===== src/rtl/cu_pkg.sv =====
// Shared definitions for the hardwired control unit: FSM state encoding,
// opcode map, datapath control codes and instruction field extraction.
// Instruction formats:
//   branch/memory : [15:10] opcode, [9:8] RSEL, [7:0] ADDR
//   ALU           : [15:10] opcode, [9] S, [8:6] DST, [5:3] SRC1, [2:0] SRC2
// Operand codes 4-7 name R1-R4; codes 0-3 name ARF registers (00/01 PC, 10 AR, 11 SP).
package cu_pkg;

    localparam int unsigned T_W    = 3;
    localparam int unsigned OPC_W  = 6;
    localparam int unsigned IR_W   = 16;
    localparam int unsigned FLAG_W = 4;
    localparam int unsigned FLAG_Z = 3;  // FlagsOut = {Z,C,N,O}

    // Defensive ceiling on execute length; no opcode legitimately reaches it.
    localparam logic [T_W-1:0] T_GUARD = T_W'(5);

    typedef enum logic [2:0] {
        RST_CLR = 3'd0,
        FETCH_L = 3'd1,
        FETCH_H = 3'd2,
        DECODE  = 3'd3,
        EXEC    = 3'd4,
        HALT    = 3'd5
    } state_t;

    localparam logic [OPC_W-1:0] OP_BRA = 6'h00;
    localparam logic [OPC_W-1:0] OP_BNE = 6'h01;
    localparam logic [OPC_W-1:0] OP_LD  = 6'h02;
    localparam logic [OPC_W-1:0] OP_ST  = 6'h03;
    localparam logic [OPC_W-1:0] OP_ADD = 6'h04;
    localparam logic [OPC_W-1:0] OP_SUB = 6'h05;
    localparam logic [OPC_W-1:0] OP_AND = 6'h06;
    localparam logic [OPC_W-1:0] OP_INC = 6'h07;
    localparam logic [OPC_W-1:0] OP_HLT = 6'h3F;

    localparam logic [4:0] ALU_PASS_A = 5'b10000;
    localparam logic [4:0] ALU_ADD    = 5'b10100;
    localparam logic [4:0] ALU_SUB    = 5'b10110;
    localparam logic [4:0] ALU_AND    = 5'b10111;

    localparam logic [2:0] FUN_DEC  = 3'b000;
    localparam logic [2:0] FUN_INC  = 3'b001;
    localparam logic [2:0] FUN_LOAD = 3'b010;
    localparam logic [2:0] FUN_CLR  = 3'b011;

    // ARF output-select codes
    localparam logic [1:0] ARF_PC = 2'b00;
    localparam logic [1:0] ARF_AR = 2'b10;
    localparam logic [1:0] ARF_SP = 2'b11;

    // ARF write-enable bits {PC, AR, SP}
    localparam logic [2:0] ARF_SEL_PC  = 3'b100;
    localparam logic [2:0] ARF_SEL_AR  = 3'b010;
    localparam logic [2:0] ARF_SEL_SP  = 3'b001;
    localparam logic [2:0] ARF_SEL_ALL = 3'b111;

    // RF output selects for scratch registers, scratch write-enables {S1,S2,S3,S4}
    localparam logic [2:0] RF_OUT_S1  = 3'b100;
    localparam logic [2:0] RF_OUT_S2  = 3'b101;
    localparam logic [3:0] SCR_SEL_S1 = 4'b1000;
    localparam logic [3:0] SCR_SEL_S2 = 4'b0100;

    localparam logic [1:0] MUXA_ALU  = 2'd0;
    localparam logic [1:0] MUXA_OUTC = 2'd1;
    localparam logic [1:0] MUXA_MEM  = 2'd2;
    localparam logic [1:0] MUXB_ALU  = 2'd0;
    localparam logic [1:0] MUXB_OUTC = 2'd1;
    localparam logic [1:0] MUXB_IR   = 2'd3;

    typedef struct packed {
        logic [OPC_W-1:0] opcode;
        logic [1:0]       rsel;
        logic             s;
        logic [2:0]       dst;
        logic [2:0]       src1;
        logic [2:0]       src2;
    } instr_t;

    // Both formats overlap in IR[9:0]; keep every view so EXEC can pick.
    function automatic instr_t decode_instr(input logic [IR_W-1:0] ir);
        instr_t f;
        f.opcode = ir[15:10];
        f.rsel   = ir[9:8];
        f.s      = ir[9];
        f.dst    = ir[8:6];
        f.src1   = ir[5:3];
        f.src2   = ir[2:0];
        return f;
    endfunction

    // R1..R4 write-enable, R1 in the MSB
    function automatic logic [3:0] rf_onehot(input logic [1:0] idx);
        return 4'b1000 >> idx;
    endfunction

    function automatic logic [2:0] arf_onehot(input logic [1:0] code);
        case (code)
            ARF_AR:  return ARF_SEL_AR;
            ARF_SP:  return ARF_SEL_SP;
            default: return ARF_SEL_PC;
        endcase
    endfunction

    function automatic logic [4:0] alu_code(input logic [OPC_W-1:0] opcode);
        case (opcode)
            OP_ADD:  return ALU_ADD;
            OP_SUB:  return ALU_SUB;
            default: return ALU_AND;
        endcase
    endfunction

endpackage


===== src/rtl/cu_seq_counter.sv =====
// Execute-phase timing counter T.
// Ports: clk, rst (sync, active-high), clr (return to T0), inc (advance), t (count).
module cu_seq_counter
    import cu_pkg::*;
(
    input  logic           clk,
    input  logic           rst,
    input  logic           clr,
    input  logic           inc,
    output logic [T_W-1:0] t
);

    always_ff @(posedge clk) begin
        if (rst || clr) begin
            t <= '0;
        end else if (inc) begin
            t <= t + T_W'(1);
        end
    end

endmodule


===== src/rtl/hardwired_control_unit.sv =====
// Hardwired sequencer for ArithmeticLogicUnitSystem: two fetch cycles, one
// decode cycle and 1-3 execute cycles per instruction. Outputs are Moore
// decodes of the state register, T and the latched instruction fields, except
// the BNE PC write which looks at Z during its single execute cycle.
// Ports: Clock, Reset (sync, active-high), IROut, FlagsOut in; RF_*, ALU_*,
// ARF_*, IR_LH/IR_Write, Mem_WR/Mem_CS, MuxA/B/CSel datapath controls out;
// Halted out only when CU_HALT_EN is defined (opcode 0x3F then parks the FSM
// in HALT until Reset; otherwise 0x3F is a NOP).
module hardwired_control_unit
    import cu_pkg::*;
(
    input  logic              Clock,
    input  logic              Reset,
    input  logic [IR_W-1:0]   IROut,
    input  logic [FLAG_W-1:0] FlagsOut,
    output logic [2:0]        RF_OutASel,
    output logic [2:0]        RF_OutBSel,
    output logic [2:0]        RF_FunSel,
    output logic [3:0]        RF_RegSel,
    output logic [3:0]        RF_ScrSel,
    output logic [4:0]        ALU_FunSel,
    output logic              ALU_WF,
    output logic [1:0]        ARF_OutCSel,
    output logic [1:0]        ARF_OutDSel,
    output logic [2:0]        ARF_FunSel,
    output logic [2:0]        ARF_RegSel,
    output logic              IR_LH,
    output logic              IR_Write,
    output logic              Mem_WR,
    output logic              Mem_CS,
    output logic [1:0]        MuxASel,
    output logic [1:0]        MuxBSel,
    output logic              MuxCSel
`ifdef CU_HALT_EN
    ,
    output logic              Halted
`endif
);

`ifdef CU_HALT_EN
    localparam logic HALT_EN = 1'b1;
`else
    localparam logic HALT_EN = 1'b0;
`endif

    state_t         state;
    state_t         state_next;
    instr_t         instr_q;
    logic [T_W-1:0] t;
    logic           exec_last;
    logic           src1_arf;
    logic           src2_arf;
    logic           dst_arf;
    logic           stage_s1;
    logic [T_W-1:0] alu_last_t;
    logic [OPC_W-1:0] dec_opcode;
    logic           unused_flags;

    assign unused_flags = ^FlagsOut[FLAG_Z-1:0];
    assign dec_opcode   = IROut[15:10];

    // Operand codes with bit 2 clear live in the ARF and must go through scratch.
    assign src1_arf   = ~instr_q.src1[2];
    assign src2_arf   = ~instr_q.src2[2];
    assign dst_arf    = ~instr_q.dst[2];
    assign alu_last_t = T_W'(src1_arf) + T_W'(src2_arf);
    assign stage_s1   = (t == '0) && src1_arf;

    // State register; Reset overrides mid-instruction
    always_ff @(posedge Clock) begin
        if (Reset) begin
            state <= RST_CLR;
        end else begin
            state <= state_next;
        end
    end

    // Instruction fields captured once per instruction
    always_ff @(posedge Clock) begin
        if (state == DECODE) begin
            instr_q <= decode_instr(IROut);
        end
    end

    cu_seq_counter u_seq (
        .clk (Clock),
        .rst (Reset),
        .clr ((state != EXEC) || (state_next != EXEC)),
        .inc (state == EXEC),
        .t   (t)
    );

    // Final execute cycle per opcode
    always_comb begin
        exec_last = 1'b1;
        case (instr_q.opcode)
            OP_ST:                 exec_last = (t == T_W'(1));
            OP_ADD, OP_SUB, OP_AND: exec_last = (t == alu_last_t);
            OP_INC:                exec_last = (instr_q.dst == instr_q.src1) ? (t == '0)
                                                                             : (t == T_W'(1));
            default:               exec_last = 1'b1;
        endcase
    end

    // Next-state logic
    always_comb begin
        state_next = state;
        case (state)
            RST_CLR: state_next = FETCH_L;
            FETCH_L: state_next = FETCH_H;
            FETCH_H: state_next = DECODE;
            DECODE: begin
                if (dec_opcode <= OP_INC) begin
                    state_next = EXEC;
                end else if (HALT_EN && (dec_opcode == OP_HLT)) begin
                    state_next = HALT;
                end else begin
                    state_next = FETCH_L;
                end
            end
            EXEC: begin
                if (exec_last || (t >= T_GUARD)) begin
                    state_next = FETCH_L;
                end
            end
            HALT:    state_next = HALT;
            default: state_next = RST_CLR;
        endcase
    end

    // Datapath control decode
    always_comb begin
        RF_OutASel  = '0;
        RF_OutBSel  = '0;
        RF_FunSel   = FUN_DEC;
        RF_RegSel   = '0;
        RF_ScrSel   = '0;
        ALU_FunSel  = '0;
        ALU_WF      = 1'b0;
        ARF_OutCSel = '0;
        ARF_OutDSel = '0;
        ARF_FunSel  = FUN_DEC;
        ARF_RegSel  = '0;
        IR_LH       = 1'b0;
        IR_Write    = 1'b0;
        Mem_WR      = 1'b0;
        Mem_CS      = 1'b1;
        MuxASel     = '0;
        MuxBSel     = '0;
        MuxCSel     = 1'b0;
`ifdef CU_HALT_EN
        Halted      = 1'b0;
`endif
        case (state)
            RST_CLR: begin
                ARF_FunSel = FUN_CLR;
                ARF_RegSel = ARF_SEL_ALL;
                RF_FunSel  = FUN_CLR;
                RF_RegSel  = 4'b1111;
                RF_ScrSel  = 4'b1111;
            end
            FETCH_L, FETCH_H: begin
                ARF_OutDSel = ARF_PC;
                Mem_CS      = 1'b0;
                IR_LH       = (state == FETCH_H);
                IR_Write    = 1'b1;
                ARF_FunSel  = FUN_INC;
                ARF_RegSel  = ARF_SEL_PC;
            end
            EXEC: begin
                case (instr_q.opcode)
                    OP_BRA, OP_BNE: begin
                        MuxBSel    = MUXB_IR;
                        ARF_FunSel = FUN_LOAD;
                        if ((instr_q.opcode == OP_BRA) || !FlagsOut[FLAG_Z]) begin
                            ARF_RegSel = ARF_SEL_PC;
                        end
                    end
                    OP_LD: begin
                        ARF_OutDSel = ARF_AR;
                        Mem_CS      = 1'b0;
                        MuxASel     = MUXA_MEM;
                        RF_FunSel   = FUN_LOAD;
                        RF_RegSel   = rf_onehot(instr_q.rsel);
                    end
                    OP_ST: begin
                        // Low byte at T0, high byte at T1; AR steps after the high byte
                        RF_OutASel  = {1'b0, instr_q.rsel};
                        ALU_FunSel  = ALU_PASS_A;
                        ARF_OutDSel = ARF_AR;
                        Mem_CS      = 1'b0;
                        Mem_WR      = 1'b1;
                        MuxCSel     = (t != '0);
                        if (t != '0) begin
                            ARF_FunSel = FUN_INC;
                            ARF_RegSel = ARF_SEL_AR;
                        end
                    end
                    OP_ADD, OP_SUB, OP_AND: begin
                        if (t < alu_last_t) begin
                            // Stage an ARF source into S1 (SRC1) or S2 (SRC2)
                            ARF_OutCSel = stage_s1 ? instr_q.src1[1:0] : instr_q.src2[1:0];
                            MuxASel     = MUXA_OUTC;
                            RF_FunSel   = FUN_LOAD;
                            RF_ScrSel   = stage_s1 ? SCR_SEL_S1 : SCR_SEL_S2;
                        end else begin
                            RF_OutASel = src1_arf ? RF_OUT_S1 : {1'b0, instr_q.src1[1:0]};
                            RF_OutBSel = src2_arf ? RF_OUT_S2 : {1'b0, instr_q.src2[1:0]};
                            ALU_FunSel = alu_code(instr_q.opcode);
                            ALU_WF     = instr_q.s;
                            if (dst_arf) begin
                                MuxBSel    = MUXB_ALU;
                                ARF_FunSel = FUN_LOAD;
                                ARF_RegSel = arf_onehot(instr_q.dst[1:0]);
                            end else begin
                                MuxASel   = MUXA_ALU;
                                RF_FunSel = FUN_LOAD;
                                RF_RegSel = rf_onehot(instr_q.dst[1:0]);
                            end
                        end
                    end
                    OP_INC: begin
                        if (t == '0) begin
                            if (dst_arf) begin
                                ARF_FunSel = FUN_INC;
                                ARF_RegSel = arf_onehot(instr_q.dst[1:0]);
                            end else begin
                                RF_FunSel = FUN_INC;
                                RF_RegSel = rf_onehot(instr_q.dst[1:0]);
                            end
                        end else begin
                            // Copy SRC1 into DST through OutC (ARF source) or the ALU
                            if (src1_arf) begin
                                ARF_OutCSel = instr_q.src1[1:0];
                                MuxASel     = MUXA_OUTC;
                                MuxBSel     = MUXB_OUTC;
                            end else begin
                                RF_OutASel = {1'b0, instr_q.src1[1:0]};
                                ALU_FunSel = ALU_PASS_A;
                                MuxASel    = MUXA_ALU;
                                MuxBSel    = MUXB_ALU;
                            end
                            if (dst_arf) begin
                                ARF_FunSel = FUN_LOAD;
                                ARF_RegSel = arf_onehot(instr_q.dst[1:0]);
                            end else begin
                                RF_FunSel = FUN_LOAD;
                                RF_RegSel = rf_onehot(instr_q.dst[1:0]);
                            end
                        end
                    end
                    default: ;
                endcase
            end
            HALT: begin
`ifdef CU_HALT_EN
                Halted = 1'b1;
`endif
            end
            default: ;
        endcase
    end

endmodule


===== config.mk =====
export PLATFORM = asap7
export DESIGN_NAME = hardwired_control_unit
export DESIGN_NICKNAME = d
export VERILOG_FILES = /design/src/rtl/cu_pkg.sv /design/src/rtl/cu_seq_counter.sv /design/src/rtl/hardwired_control_unit.sv
export SDC_FILE = /design/constraint.sdc
export NUM_CORES = 1
export LEC_CHECK = 0
export BUFFER_PORTS_ARGS = -buffer_cell BUFx2_ASAP7_75t_R
export CORE_MARGIN = 1
export CORE_UTILIZATION = 45
export CORNER = TC
export DETAILED_ROUTE_END_ITERATION = 8
export GPL_TIMING_DRIVEN = 0
export PLACE_DENSITY = 0.72
export SLEW_MARGIN = 40
export SYNTH_ARGS = -nofsm -noshare
export SYNTH_HDL_FRONTEND = slang
export SYNTH_SLANG_ARGS = --single-unit

===== constraint.sdc =====
# times in ps, capacitances in fF
create_clock -name Clock -period 319 [get_ports Clock]
set_input_delay 63.8 -clock Clock [delete_from_list [all_inputs] [get_ports Clock]]
set_output_delay 63.8 -clock Clock [all_outputs]
set_load 0.5 [all_outputs]

==> results of run 1 <==
==> placed cells by master, fill, tap and decap left out, types with 2 or more instances in the layout <==
cell type / netlist / layout
AND2x2: 14 / 11
AO21x1: 27 / 27
BUFx6f: 2 / 6
INVx1: 17 / 15
XNOR2x2: 4 / 4
OAI22x1: 5 / 5
INVx3: 2 / 2
TIELOx1: 1 / 4
INVx2: 0 / 2
AND3x4: 0 / 3
XOR2x2: 5 / 5
OA21x2: 7 / 7
AND4x1: 5 / 4
AND2x4: 3 / 6
OA211x2: 3 / 3
NAND2x2: 1 / 3
BUFx2: 13 / 46
NOR2x1: 21 / 20
NAND2x1: 8 / 6
BUFx3: 4 / 58
OR5x1: 2 / 2
OR3x1: 7 / 7
OA31x2: 2 / 2
DFFHQNx1: 22 / 21
AOI21x1: 3 / 3
AO221x1: 4 / 4
OR4x1: 6 / 6
AO32x1: 3 / 3
AND3x1: 22 / 19
==> cell type report <==
type | count | area (µm²) | area share
tap | 54 | 1.57 | 0.0436
sequential | 22 | 6.43 | 0.178
inverter | 19 | 0.919 | 0.0254
timing repair buffer | 90 | 7.67 | 0.212
tie | 4 | 0.175 | 0.00485
multi-input combinational | 161 | 17.7 | 0.490
buffer | 17 | 1.41 | 0.0392
clock buffer | 3 | 0.219 | 0.00606
==> per-layer routing <==
metal | up-vias | part of all wire | GRT usage
M1 | 960 | - | -
M2 | 1253 | 0.37 | 0.192
M3 | 151 | 0.49 | 0.185
M4 | 21 | 0.12 | 0.0299
M5 | 0 | 0.026 | 0.0221
M6 | 0 | 0 | 0
M7 | - | 0 | 0
==> through the flow <==
step	total power, W	cells	hold slack [ps]	util	area [µm²]
floorplan	0.000302	225	59.7	-	25.8
global placement	0.000332	335	78.6	0.576	31.5
detailed placement	0.000333	335	78.8	0.576	31.5
CTS	0.000411	365	24.9	0.639	35.0
global route	0.000444	370	22.5	0.660	36.1
finish	0.000430	370	25.5	0.660	36.1
==> flip-flops by register name, summed over array words and instances, names as in the netlist <==
register  count
u_seq.t       3
instr_q      16
state         3
==> what timing repair did <==
item,in CTS,in global routing
gates resized for setup,28,19
setup endpoints to repair,32,32
hold buffers,0,0
pin swaps,14,9
setup buffers,28,6
==> final timing paths <==
check / end / cells past startpoint / startpoint
max: RF_RegSel[3] / 7 / instr_q[17]
min: state[0] / 2 / Reset
max reg2reg: state[2] / 6 / instr_q[13]
min reg2reg: instr_q[1] / 2 / instr_q[1]
==> power by group through the flow <==
stage                Clock, W  Sequential (W)  Combinational (W)
finish              0.0000346        0.000140           0.000255
global route        0.0000367        0.000142           0.000265
CTS                 0.0000344        0.000140           0.000237
detailed placement          0        0.000150           0.000183
global placement            0        0.000150           0.000182
floorplan                   0        0.000146           0.000156
==> cells by family (layout without fill, tap and decap cells) <==
group	Yosys count	count (layout)
AOI/OAI and AO/OA	58	58
and+or+nand+nor	93	93
other	1	4
adders and majority gates	1	1
DFF	22	22
buffers and inverters	38	129
xor gates and xnor gates	9	9
==> results by group, run 1 <==
Run status
  – Status: finished with violations
  – Failing checks: setup timing

Synthesis
  – Avg Cell Area, Syn: 0.116 µm²
  – Post-Synthesis Cells: 222
  – Post-Syn Area: 25.7 µm²
  – Simple-gate share of the synthesized area: 0.339
  – Commonest cells post-synth: AO21x1 (27), AND3x1 (22), DFFHQNx1 (22)
  – Yosys top cell area share: 0.250
  – Yosys top cell by area: DFFHQNx1
  – Post-synth ARST share: 0
  – Primary FF master, synth: DFFHQNx1
  – Post-synthesis compound-gate area fraction: 0.252
  – Seq/Total Area, Yosys: 0.250
  – Synth area leaders: DFFHQNx1 (25%), AO21x1 (9.2%), AND3x1 (7.5%)
  – XOR/XNOR share of the synthesized area: 0.0562
  – #FFs+latches synth: 22
  – Netlist cell types: 36
  – Most common cell in the netlist: AO21x1
  – Adder-cell share of the synthesized area: 0.00510
  – Largest family of logic cells by synthesized area: simple AND/OR/NAND/NOR gates
  – Yosys Warn Count: 1

Critical path
  – Critical Path AT: about 300 ps
  – Maximum fanout along the worst path: 4
  – CP max-delay cell: DFFHQNx1
  – Reg2reg setup slack: 41 ps
  – Worst Path Buf+Inv: 2
  – Critical Path End Type: output pin
  – Worst Path Required: ~260 ps
  – CP Cell Sequence: BUFx3 > AND4x2 > AND3x4 > OA21x2 > AND3x1 > AO221x1 > BUFx3
  – Most used cell, CP: BUFx3
  – CP Launch Type: flip-flop
  – Slowest Stage Delay on Critical Path: 61 ps
  – Crit path max-delay family: simple AND/OR/NAND/NOR gates
  – Setup CP Type: reg2out

Detailed routing
  – Vias: 2385
  – M4 routed wirelength: 78 µm
  – Residual DRC count: 0
  – First-pass DRT Iterations: 3
  – Routed Antenna Nets: 0
  – Iter 0 DRT Violations: 40
  – Vias per Instance: 6.45
  – Detailed Route WL: 655 µm
  – WL M3: 319 µm
  – DR WL/cell: about 1.8 µm
  – Routed M2 length: 240 µm

STA
  – Setup WS post-layout: -43.8 ps
  – Final hold vios: 0
  – FMAX: 2760 MHz
  – Final setup viols: 30
  – TNS Setup: -911 ps
  – Unrepaired setup endpoints after global routing: yes
  – Least-Margin Pin Slew: between 60 and 70 ps
  – Slew Viols, Final: 0
  – Slew HR: 0.794
  – Tcrit/Tclk final: 1.14
  – Skew final: 4.40 ps
  – Minimum clock period: 363 ps

Clock tree
  – CTS sink count: 22
  – Max clock buf depth: 2
  – CTS root buffer: BUFx2
  – Total CTS buffers: 3
  – Clock-pin slew on the worst setup and hold paths: 36 ps
  – Clock latency on the worst-skew pair: a little under 50 ps
  – TritonCTS clock tree: done
  – H-tree levels: 1

Layout
  – Area Overhead vs Synth: 40.4%
  – FILL cells: approximately 330
  – Share of cells above drive strength 1: 0.532
  – Final net count: 340
  – N_diodes: 0

Power
  – NetSw: 0.000158 W
  – Combinational Power Share: 0.593
  – Pwr Density: 11900 nW/µm²
  – Seq pwr share: 0.327
  – Clock power share: 0.080
  – Internal power: about 0.00027 W
  – Peak supply drop: just over 0.003 V
  – Sw frac: 0.368
  – P_leak: 37.4 nW

Die
  – DIE AREA: 91.3 µm²
  – Row cnt: 27
  – Die H: 9.56 µm
  – Num ports: between 60 and 70
  – Core box area: 54.7 µm²
  – Initial core utilization: 0.470
  – Die W: 9.56 µm

Global route
  – Gr usage total: 0.0889
  – Grt ovf: 0
  – Number of global-route vias before repair: about 2300
  – Largest net degree at the start of global routing: 12
  – First-pass GRT wire length: 1040 µm

Placed design
  – I/O Buffers: 56
  – Detailed placement HPWL: between 400 and 500 µm
  – Routability Congestion: 0.555
  – DP Worst Slack: -11.4 ps

Flow run
  – Max-capacitance violation count: 0

Min path
  – Hold WC Path Type: in2reg
Power figures use the tool's default switching activity.
==> inputs of run 2 (changes only) <==
--- a/config.mk
+++ b/config.mk
@@ -12,6 +12,7 @@
 export DETAILED_ROUTE_END_ITERATION = 8
 export GPL_TIMING_DRIVEN = 0
 export PLACE_DENSITY = 0.72
+export RECOVER_POWER = 25
 export SLEW_MARGIN = 40
 export SYNTH_ARGS = -nofsm -noshare
 export SYNTH_HDL_FRONTEND = slang
==> run 2 against run 1 <==
  * The run still ends with setup timing unresolved
  * Clock-buffer cell count unchanged
  * Core utilization shrank 0.080 points
  * Combinational power about the same
  * Highest routed layer unchanged
==> results by group, run 2 (synthesized netlist as in run 1, its figures left out) <==
Run status
  – Status: finished with violations
  – Failing checks: setup timing

STA
  – Minimum clock period: 363 ps
  – Final setup viols: 30
  – Hold Slack: 25.5 ps
  – FMAX: approximately 2800 MHz
  – Tcrit/Tclk final: 1.14
  – Setup WS post-layout: -43.8 ps
  – Least-Margin Pin Slew: 65.9 ps
  – Slew Viols, Final: 0
  – Skew final: 4.40 ps
  – Slew HR: 0.794
  – Unrepaired setup endpoints after global routing: yes
  – TNS Setup: -911 ps
  – Final hold vios: 0

Detailed routing
  – WL M3: 319 µm
  – First-pass DRT Iterations: 3
  – Residual DRC count: 0
  – Vias: between 2000 and 2500
  – Routed Antenna Nets: 0
  – M4 routed wirelength: 78 µm
  – Vias per Instance: 6.45
  – DR WL/cell: 1.77 µm
  – Iter 0 DRT Violations: 40
  – Detailed Route WL: 655 µm
  – Routed M2 length: 240 µm

Flow run
  – Max-capacitance violation count: 0

Critical path
  – Critical Path AT: roughly 300 ps
  – Setup CP Type: reg2out
  – Most used cell, CP: BUFx3
  – Worst Path Buf+Inv: 2
  – Crit path max-delay family: simple AND/OR/NAND/NOR gates
  – Maximum fanout along the worst path: 4
  – Slowest Stage Delay on Critical Path: 61 ps
  – Critical Path End Type: output pin
  – Worst Path Required: 255 ps
  – CP Launch Type: flip-flop
  – CP max-delay cell: DFFHQNx1
  – CP Cell Sequence: BUFx3 > AND4x2 > AND3x4 > OA21x2 > AND3x1 > AO221x1 > BUFx3

Layout
  – Commonest non-fill, non-tap cells in the layout: BUFx3 (55), BUFx2 (49), AO21x1 (27)
  – Area Overhead vs Synth: 40.3%
  – N_diodes: 0
  – Final net count: 340
  – Largest regs: instr_q x16, state x3, u_seq.t x3
  – Commonest non-fill, non-tap cell in the layout: BUFx3
  – Largest register by flop count: instr_q
  – Max FFs per register: 16
  – FILL cells: 337
  – Share of cells above drive strength 1: 0.532

Clock tree
  – Total CTS buffers: 3
  – Clock-pin slew on the worst setup and hold paths: about 36 ps
  – H-tree levels: 1
  – Clock latency on the worst-skew pair: 49 ps
  – TritonCTS clock tree: done
  – CTS sink count: 22
  – CTS root buffer: BUFx2
  – Max clock buf depth: 2

Die
  – Die H: roughly 9.6 µm
  – DIE AREA: 91.3 µm²
  – Num ports: 64
  – Initial core utilization: 0.470
  – Row cnt: 27
  – Core box area: 54.7 µm²
  – Die W: about 9.6 µm

Placed design
  – Detailed placement HPWL: ~480 µm
  – I/O Buffers: 56
  – Routability Congestion: 0.555

Power
  – Pwr Density: between 10000 and 15000 nW/µm²
  – P_leak: between 30 and 40 nW
  – Peak supply drop: 0.00306 V

Global route
  – Number of global-route vias before repair: approximately 2300
  – Gr usage total: 0.0889
  – First-pass GRT wire length: 1040 µm
  – Grt ovf: 0
  – Largest net degree at the start of global routing: 12

Min path
  – Hold WC Path Type: in2reg
## run 2: changes by cell type in the layout (fill, tap and decap cells not counted)
cell and change:
BUFx2 +3, BUFx3 -3
## run 2: worst paths after layout
path,cells after the start,end,slack (ps),start
setup / recovery,7,RF_RegSel[3],-44,instr_q[17]
setup reg to reg,6,state[2],41,instr_q[13]
hold / removal,2,state[0],25,Reset
hold reg to reg,2,instr_q[1],82,instr_q[1]
## run 2: per-stage QoR
stage               setup WS [ps]  utilization  area, µm²  total power (W)  std cells
floorplan                    21.7            -       25.8         0.000302        225
global placement            -11.9        0.576       31.5         0.000332        335
detailed placement          -11.4        0.576       31.5         0.000333        335
CTS                         -41.8        0.639       35.0         0.000411        365
global route                -52.0        0.659       36.1         0.000443        370
finish                      -43.8        0.659       36.1         0.000429        370
## run 2: final cells by class
cell class              count  area, µm²  area share
plain buffers              17       1.40      0.0388
clock buffers               3      0.219     0.00607
inverters                  19      0.919      0.0255
multi-input cells         161       17.7       0.491
flip-flops and latches     22       6.43       0.178
well taps                  54       1.57      0.0437
tie cells                   4      0.175     0.00485
repair buffers             90       7.64       0.212
## run 2: repair_timing
item,4_1_cts,5_1_grt
hold buffers,0,0
endpoints found under the setup margin,32,32
pin swaps,14,9
setup buffers,28,6
gates cloned,0,0
hold endpoints to repair,0,0
resized for setup,28,19
## run 2: report_power, final
group          switching (W)  internal, W
registers          0.0000224     0.000118
logic               0.000111     0.000143
clock network      0.0000247   0.00000988
## run 2: metal layers
metal  up-vias  share of wire  track usage
M6           0              0            0
M4          21           0.12       0.0299
M3         151           0.49        0.185
M2        1253           0.37        0.192
M5           0          0.026       0.0221
M7           -              0            0
M1         960              -            -
==> inputs of run 3 (changes only) <==
--- a/config.mk
+++ b/config.mk
@@ -17,3 +17,4 @@
 export SYNTH_ARGS = -nofsm -noshare
 export SYNTH_HDL_FRONTEND = slang
 export SYNTH_SLANG_ARGS = --single-unit
+export TNS_END_PERCENT = 20
==> run 3 against run 2 <==
  * The run still ends with setup timing unresolved
  * Via count is 0.17% lower
  * Sequential cell count stayed put
  * Largest cell class unchanged
  * Design area is 3.7% lower
  * Largest power group unchanged
==> results by group, run 3 (synthesized netlist as in run 1, its figures left out) <==
Layout
  – Commonest non-fill, non-tap cell in the layout: BUFx2
  – FF/Latch Area: 6.43 µm²
  – Largest regs: instr_q x16, state x3, u_seq.t x3
  – Share of cells above drive strength 1: 0.510
  – Commonest non-fill, non-tap cells in the layout: BUFx2 (58), BUFx3 (42), AO21x1 (27)
  – N_diodes: 0
  – Max FFs per register: 16
  – Largest register by flop count: instr_q
  – FILL cells: 341
  – Area Overhead vs Synth: 35.1%
  – Multi-input logic area: 17.1 µm²
  – Final net count: 334

Die
  – DIE AREA: 91.3 µm²
  – Row cnt: 27
  – Num ports: 64
  – Initial core utilization: 0.470
  – Die H: between 9 and 10 µm
  – Core box area: between 50 and 60 µm²
  – Die W: 9.56 µm

Clock tree
  – CTS sink count: 22
  – CTS root buffer: BUFx2
  – TritonCTS clock tree: done
  – Clock latency on the worst-skew pair: 48 ps
  – Total CTS buffers: 3
  – Clock-pin slew on the worst setup and hold paths: 36 ps
  – H-tree levels: 1
  – Max clock buf depth: 2

STA
  – Hold Slack: between 20 and 30 ps
  – Minimum clock period: 364 ps
  – Final hold vios: 0
  – Setup WS post-layout: -44.6 ps
  – Tcrit/Tclk final: 1.14
  – Slew HR: 0.799
  – Least-Margin Pin Slew: 64.2 ps
  – Skew final: 4.38 ps
  – FMAX: 2750 MHz
  – Unrepaired setup endpoints after global routing: yes
  – Slew Viols, Final: 0
  – TNS Setup: -1006 ps
  – Final setup viols: 34

Detailed routing
  – DR WL/cell: 1.73 µm
  – Iter 0 DRT Violations: between 40 and 50
  – Routed Antenna Nets: 0
  – Vias: roughly 2400
  – Residual DRC count: 0
  – Detailed Route WL: 630 µm
  – Vias per Instance: approximately 6.5
  – First-pass DRT Iterations: 4

Run status
  – Status: finished with violations
  – Failing checks: setup timing

Critical path
  – FF-to-FF path depth: 6
  – Reg2reg setup slack: 43 ps
  – Reg-to-Reg Start: instr_q[5]
  – Maximum fanout along the worst path: 4
  – Critical Path End Type: output pin
  – Critical Path AT: approximately 300 ps
  – Setup CP Type: reg2out
  – CP Launch Type: flip-flop
  – R2r endpoint: u_seq.t[0]
  – Worst Path Required: between 200 and 300 ps

Power
  – Combinational Power Share: 0.571
  – NetSw: 0.000150 W
  – Total power: 0.000406 W
  – Clock power share: 0.085
  – Internal power: 0.000256 W
  – Sw frac: 0.369
  – Pwr Density: 11700 nW/µm²
  – P_leak: 35.0 nW
  – Seq pwr share: 0.344
  – Peak supply drop: between 0.002 and 0.003 V

Min path
  – WHS Path Cells: 2
  – Hold WC Path Type: in2reg
  – Min-Delay Endpoint: state[0]
  – Min-delay src: Reset

Placed design
  – DP Worst Slack: -11.4 ps
  – Routability Congestion: 0.555
  – Detailed placement HPWL: roughly 480 µm
  – I/O Buffers: between 50 and 60

Global route
  – Grt ovf: 0
  – Global Route M3 Usage: 0.179
  – GRT Max-Usage Layer: M2
  – Number of global-route vias before repair: between 2000 and 2500
  – Largest net degree at the start of global routing: 12
  – Gr usage total: 0.0870
  – GR Layer Usage M2: 0.190
  – M4 GRT Util: 0.0299
  – First-pass GRT wire length: 1020 µm

Flow run
  – Max-capacitance violation count: 0
run 3: cell count changes in the layout (fill, tap and decap cells not counted), moves of 2 or more:
| cell | change |
|---|---|
| BUFx6f | -2 |
| BUFx3 | -13 |
| BUFx2 | +9 |
| AND3x4 | -2 |
run 3: worst max path at each step:
stage / from / to / slack (ps) / cells past startpoint
2_1_floorplan: instr_q[17] / RF_RegSel[3] / 22 / 5
3_3_place_gp: instr_q[14] / RF_RegSel[3] / -12 / 6
3_5_place_dp: instr_q[14] / RF_RegSel[3] / -11 / 6
4_1_cts: instr_q[17] / RF_RegSel[3] / -42 / 7
5_1_grt: instr_q[17] / RF_RegSel[3] / -52 / 7
6_report: instr_q[17] / RF_RegSel[3] / -45 / 7
run 3: final cells by class:
type / count / area share
Buffer: 17 / 0.0395
Inverter: 19 / 0.0260
Tap cell: 54 / 0.0454
Tie cell: 4 / 0.00504
Timing Repair Buffer: 84 / 0.199
Sequential cell: 22 / 0.185
Clock buffer: 3 / 0.00630
Multi-Input combinational cell: 161 / 0.494
run 3: metrics by stage:
step                instances  utilization  area, µm²
floorplan                 225            -       25.8
global placement          335        0.576       31.5
detailed placement        335        0.576       31.5
CTS                       360        0.628       34.4
global route              364        0.634       34.7
finish                    364        0.634       34.7
run 3: repair_timing:
item / 4_1_cts / 5_1_grt
setup buffers: 23 / 5
resized for setup: 24 / 4
setup endpoints to repair: 32 / 35
pin swaps: 13 / 2
hold buffers: 0 / 0
run 3: power groups by stage:
stage	combinational (W)	clock (W)	sequential (W)
2_1_floorplan	0.000156	0	0.000146
3_3_place_gp	0.000182	0	0.000150
3_5_place_dp	0.000183	0	0.000150
4_1_cts	0.000232	0.0000344	0.000139
5_1_grt	0.000242	0.0000365	0.000141
6_report	0.000232	0.0000345	0.000140
run 3: metal layers:
layer,vias to the layer above,wire (µm)
M1,949,-
M2,1240,237
M3,171,300
M4,21,75
M5,0,16
M6,0,0
M7,-,0
run 3: worst max-delay path: stages, from the launching register on:
cell,delay [ps]
DFFHQNx1,61
BUFx3,22
AND4x2,40
AND3x4,30
OA21x2,25
AND3x1,28
AO221x1,29
BUFx3,17
